`config.mk`:
```
export PLATFORM = ihp-sg13g2
export DESIGN_NAME = ab_encoder
export DESIGN_NICKNAME = d
export VERILOG_FILES = /design/src/rtl/ab_encoder.sv
export SDC_FILE = /design/constraint.sdc
export NUM_CORES = 1
export LEC_CHECK = 0
export ABC_AREA = 0
export BUFFER_PORTS_ARGS = -buffer_cell sg13g2_buf_2
export CAP_MARGIN = 20
export CORE_ASPECT_RATIO = 0.9
export CORE_UTILIZATION = 35
export DETAILED_ROUTE_END_ITERATION = 7
export GPL_TIMING_DRIVEN = 0
export PLACE_DENSITY_LB_ADDON = 0.25
export SYNTH_ARGS = -nofsm -noshare
export SYNTH_HDL_FRONTEND = slang
export SYNTH_SLANG_ARGS = --single-unit
```
`constraint.sdc`:
```
create_clock -name clk -period 1.35 [get_ports clk]
set_input_delay 0.0675 -clock clk [delete_from_list [all_inputs] [get_ports clk]]
set_output_delay 0.0675 -clock clk [all_outputs]
set_load 0.05 [all_outputs]
```
`src/rtl/ab_encoder.sv`:
```
// ab_encoder: packs A/B set-points into W = A*RADIX + B with a shift-add multiplier
module ab_encoder #(
  parameter int RADIX = 64,
  parameter int WW    = 13,
  parameter int AW    = 7
) (
  input  logic          clk,
  input  logic          reset,
  input  logic          start,
  input  logic [AW-1:0] A_val,
  input  logic [AW-1:0] B_val,
  output logic [WW-1:0] W,
  output logic          busy,
  output logic          done,
  output logic          err
);
  localparam int ACCW = 2*AW+1;
  localparam int IW   = $clog2(AW);
  typedef enum logic [1:0] {IDLE, MUL, ADD, DONE} state_t;
  state_t          r_state, w_next;
  logic [AW-1:0]   r_a, r_b;
  logic [IW-1:0]   r_idx;
  logic [ACCW-1:0] r_acc;
  logic            r_chk, r_done, r_err;
  logic [WW-1:0]   r_w;
  logic [ACCW-1:0] w_radix, w_sum;
  logic            w_over;
  assign w_radix = ACCW'(RADIX);
  assign w_sum   = r_acc + ACCW'(r_b);
  assign w_over  = (r_b >= AW'(RADIX)) || (w_sum > ACCW'((1 << WW) - 1));
  assign W    = r_w;
  assign busy = r_state != IDLE;
  assign done = r_done;
  assign err  = r_err;
  // next state: one pass through the bits of A, then add B, then report
  always_comb begin
    w_next = r_state;
    case (r_state)
      IDLE:    w_next = start ? MUL : IDLE;
      MUL:     w_next = (r_idx == IW'(AW-1)) ? ADD : MUL;
      ADD:     w_next = DONE;
      default: w_next = IDLE;
    endcase
  end
  // state register and datapath; W only changes on an error-free result
  always_ff @(posedge clk) begin
    if (reset) begin
      r_state <= IDLE;
      r_a     <= '0;
      r_b     <= '0;
      r_idx   <= '0;
      r_acc   <= '0;
      r_chk   <= 1'b0;
      r_w     <= '0;
      r_done  <= 1'b0;
      r_err   <= 1'b0;
    end else begin
      r_state <= w_next;
      r_done  <= r_state == DONE;
      case (r_state)
        IDLE: if (start) begin
          r_a   <= A_val;
          r_b   <= B_val;
          r_acc <= '0;
          r_idx <= '0;
          r_err <= 1'b0;
        end
        MUL: begin
          r_acc <= r_a[r_idx] ? r_acc + (w_radix << r_idx) : r_acc;
          r_idx <= r_idx + 1'b1;
        end
        ADD: begin
          r_acc <= w_sum;
          r_chk <= w_over;
        end
        default: begin
          r_err <= r_chk;
          if (!r_chk) r_w <= r_acc[WW-1:0];
        end
      endcase
    end
  end
endmodule

```
==> results.sh <==
export IMPL_outcome="complete, but fails checks"
export IMPL_violated_checks="negative setup slack"
export IMPL_worst_skew_pair_late_latency_ns=0.24
export IMPL_metal3_length_um=5914
export IMPL_kind_of_end_point_of_the_critical_path="register"
export IMPL_yosysTopAreaCellShare_pct=43.90
export IMPL_yosys_cell_count_top_type="sg13g2_nand2_1"
export IMPL_grt_start_max_net_pins=9
export IMPL_dr_drc_count=0
export IMPL_start_util_pct=35.94
export IMPL_layout_worst_path_cycle_share_pct=112.0
export IMPL_finalNonFillerCells=547
export IMPL_worst_setup_hold_path_clk_slew_ns=0.05
export IMPL_vias_in_the_first_global_route=3136
export IMPL_postLayoutCoreUtil_pct=46.31
export IMPL_synth_top_cells_by_count="sg13g2_nand2_1, sg13g2_a21oi_1, sg13g2_dfrbpq_1"
export IMPL_fanout_violations=0
export IMPL_timing_critical_path_depth=9
export IMPL_ys_flop_type="sg13g2_dfrbpq_1"
export IMPL_number_of_failing_hold_endpoints_at_the_final_stage=0
export IMPL_vias_after_detailed_routing=3122
export IMPL_cts_root_to_sink_buffers=2
export IMPL_worst_ep_arrival_time_ns=1.61
export IMPL_dr_pass1_iters=4
export IMPL_slew_violations=0
export IMPL_rsz0062_at_grt="true"
export IMPL_cts_tree="done"
export IMPL_postSynthCellCount=383
export IMPL_layout_area_seq_um2=2469
export IMPL_detailedPlacementHpwl_um=9590
export IMPL_path_common_cell="sg13g2_a221oi_1"
export IMPL_antennaDiodeCount=0
export IMPL_grt_first_pass_wirelength_um=20040
export IMPL_syn_avg_cell_area_um2=14.57
export IMPL_layout_min_cycle_time_ns=1.512
export IMPL_critical_path_max_stage_delay_ns=0.22
export IMPL_grt_ovfl_total=0
export IMPL_min_path_type="primary input to register"
export IMPL_peakVddDrop_v=0.005836
export IMPL_detail_route_wirelength_metal2_um=6477
export IMPL_clkSinkCount=50
export IMPL_globalplace_congestion=0.5027
export IMPL_portBuffers=31
export IMPL_crit_reg2reg_launch="r_acc[4]$_SDFFE_PP0P_"
export IMPL_die_width_um=168.1
export IMPL_critical_path_top_delay_family="simple AND/OR/NAND/NOR gates"
export IMPL_number_of_buffers_inserted_during_clock_tree_synthesis=9
export IMPL_power_total_mw=2.946
export IMPL_place_worst_setup_slack_ns=-0.5137
export IMPL_ant_nets=0
export IMPL_r2r_slack_ns=-0.16
export IMPL_fin_worst_skew_ns=0.007100
export IMPL_power_density_nw_per_um2=409.7
export IMPL_yosysSeqAreaShare_pct=43.90
export IMPL_design_die_area_um2=26020
export IMPL_timing_fmax_mhz=661.3
export IMPL_fin_nets=560
export IMPL_timing_reg2reg_worst_path_depth=9
export IMPL_dp_cells=483
export IMPL_max_slew_worst_pin_slew_ns=0.2332
export IMPL_num_rows=31
export IMPL_multi_input_area_um2=2881
export IMPL_yosys_warnings=1
export IMPL_grt_antenna_before_repair=0
export IMPL_synthDominantAreaCellType="sg13g2_dfrbpq_1"
export IMPL_finalWorstSetupSlack_ns=-0.1621
export IMPL_htree_levels=3
export IMPL_crit_slowest_cell="sg13g2_dfrbpq_2"
export IMPL_hold_end="r_b[0]$_SDFFE_PP0P_"
export IMPL_coreArea_um2=15520
export IMPL_ios=33
export IMPL_ys_seq_elements=50
export IMPL_top_signal_layer_used="Metal5"
export IMPL_setup_violations=10
export IMPL_power_leakage_nw=549.1
export IMPL_critPathBufInv=2
export IMPL_worstHoldStart="B_val[0]"
export IMPL_initial_drc_count=237
export IMPL_synth_cell_area_um2=5579
export IMPL_filler_cell_count=964
export IMPL_area_growth_syn_to_layout_pct=28.85
export IMPL_clock_root_buffer_master="sg13g2_buf_4"
export IMPL_timing_worst_setup_path_type="register to register"
export IMPL_routed_wirelength_um=13040
export IMPL_drt_vias_per_instance=5.707
export IMPL_critical_path_cell_list="and2_2 > and3_1 > nor3_2 > a221oi_1 > buf_4 > buf_8 > nand3_1 > mux2_1 > a221oi_1"
export IMPL_hold_path_depth=3
export IMPL_fp_dieH_um=154.8
export IMPL_track_usage_pct=6.816
export IMPL_critical_path_reg2reg_endpoint="r_chk$_SDFFE_PP0P_"
export IMPL_netlist_top_cells_area="sg13g2_dfrbpq_1, sg13g2_nand2_1, sg13g2_a21oi_1, sg13g2_nor2_1, sg13g2_o21ai_1"
export IMPL_critical_path_max_fanout=6
export IMPL_well_tap_count=0
export IMPL_proportion_of_layout_cells_with_a_drive_suffix_above_1_pct=17.92
export IMPL_worstPathRequired_ns=1.45
export IMPL_metal4WireLength_um=482
export IMPL_setup_worst_path_start_class="register"
export IMPL_max_cap_violations=0
export IMPL_wire_per_inst_um=23.84
export IMPL_timing_slew_headroom_pct=90.70
export IMPL_yosysUniqueCellTypes=34
-- per-layer routing --
metal / global-route usage, % / vias up
Metal1: - / 1615
Metal3: 11.67 / 86
Metal2: 15.99 / 1409
Metal4: 0.08890 / 12
Metal5: 0 / -
-- cells in the final DEF, fill, tap and decap left out, types with 3 or more instances in the layout --
cell type             count
sg13g2_nand2_1           73
sg13g2_nand3_1           14
sg13g2_buf_4             18
sg13g2_dfrbpq_2          11
sg13g2_xor2_1             4
sg13g2_a21oi_1           53
sg13g2_a221oi_1           6
sg13g2_buf_1             56
sg13g2_and2_1            10
sg13g2_buf_2             39
sg13g2_nand2b_1           3
sg13g2_nand4_1            3
sg13g2_a21oi_2            4
sg13g2_dlygate4sd3_1     13
sg13g2_mux2_1             6
sg13g2_or2_1              6
sg13g2_inv_1             15
sg13g2_dfrbpq_1          39
sg13g2_nor2_1            26
sg13g2_nor2_2             5
sg13g2_a21o_1            11
sg13g2_nor2b_1            4
sg13g2_o21ai_1           20
sg13g2_tiehi             50
sg13g2_a22oi_1            5
sg13g2_nand2_2            7
sg13g2_xnor2_1           12
sg13g2_nor3_1            11
sg13g2_buf_8              6
-- state kept, by name, indices dropped and copies added, names as in the netlist --
| signal | flops |
|---|---|
| r_a | 7 |
| W | 13 |
| r_acc | 15 |
| r_b | 7 |
| r_idx | 3 |
| done | 1 |
| r_chk | 1 |
| err | 1 |
| r_state | 2 |
-- worst register-to-register path: cells and delay by family (launching register included) --
| family | cells | stage delay [ns] |
|---|---|---|
| multiplexers | 1 | 0.18 |
| flip-flops | 1 | 0.22 |
| AND/OR/NAND/NOR | 4 | 0.46 |
| AO/OA/AOI/OAI | 2 | 0.31 |
| buffers and inverters | 2 | 0.21 |
-- cell type report --
type / count / share of cell area, %
clock inverters: 6 / 0.4543
plain buffers: 21 / 3.180
multi-input cells: 298 / 40.08
inverters: 11 / 0.9339
clock buffers: 9 / 1.817
tie cells: 50 / 5.048
repair buffers: 102 / 14.13
flip-flops and latches: 50 / 34.35
-- metrics by stage --
stage / setup TNS, ns / hold WS [ns] / area (um^2)
2_1_floorplan: 0 / 0.1695 / 5939
3_3_place_gp: -0.8920 / 0.2394 / 6220
3_5_place_dp: -6.110 / 0.2448 / 6365
4_1_cts: -0.6505 / 0.0003202 / 6982
5_1_grt: -2.023 / 0.01395 / 7189
6_report: -0.7708 / 0.02958 / 7189
-- kinds of logic after synthesis --
family | synth area share, %
AO/OA/AOI/OAI | 17.56
XOR/XNOR | 4.163
buffers and inverters | 5.691
flip-flops | 43.90
multiplexers | 2.992
other | 0.1301
AND/OR/NAND/NOR | 25.56
-- repair_timing --
| item | 4_1_cts | 5_1_grt |
|---|---|---|
| pin swaps | 17 | 18 |
| endpoints found under the hold margin | 11 | 2 |
| setup buffers | 26 | 14 |
| gates resized for setup | 38 | 22 |
| hold buffers | 11 | 2 |
| endpoints found under the setup margin | 32 | 32 |
-- worst max path at each step --
stage                     startpoint                 end  slack [ns]
6_report       r_acc[4]$_SDFFE_PP0P_  r_chk$_SDFFE_PP0P_       -0.16
5_1_grt        r_acc[4]$_SDFFE_PP0P_  r_chk$_SDFFE_PP0P_       -0.30
4_1_cts        r_acc[0]$_SDFFE_PP0P_  r_chk$_SDFFE_PP0P_       -0.13
3_5_place_dp   r_acc[6]$_SDFFE_PP0P_  r_chk$_SDFFE_PP0P_       -0.51
3_3_place_gp   r_acc[0]$_SDFFE_PP0P_  r_chk$_SDFFE_PP0P_       -0.16
2_1_floorplan    r_b[0]$_SDFFE_PP0P_  r_chk$_SDFFE_PP0P_        0.03
-- power breakdown --
| part | switching, mW | total (mW) | internal, mW |
|---|---|---|---|
| combinational | 0.160 | 0.280 | 0.120 |
| sequential | 0.0160 | 2.05 | 2.04 |
| clock | 0.352 | 0.612 | 0.260 |
| total | 0.528 | 2.95 | 2.42 |
Power figures use the tool's default switching activity.
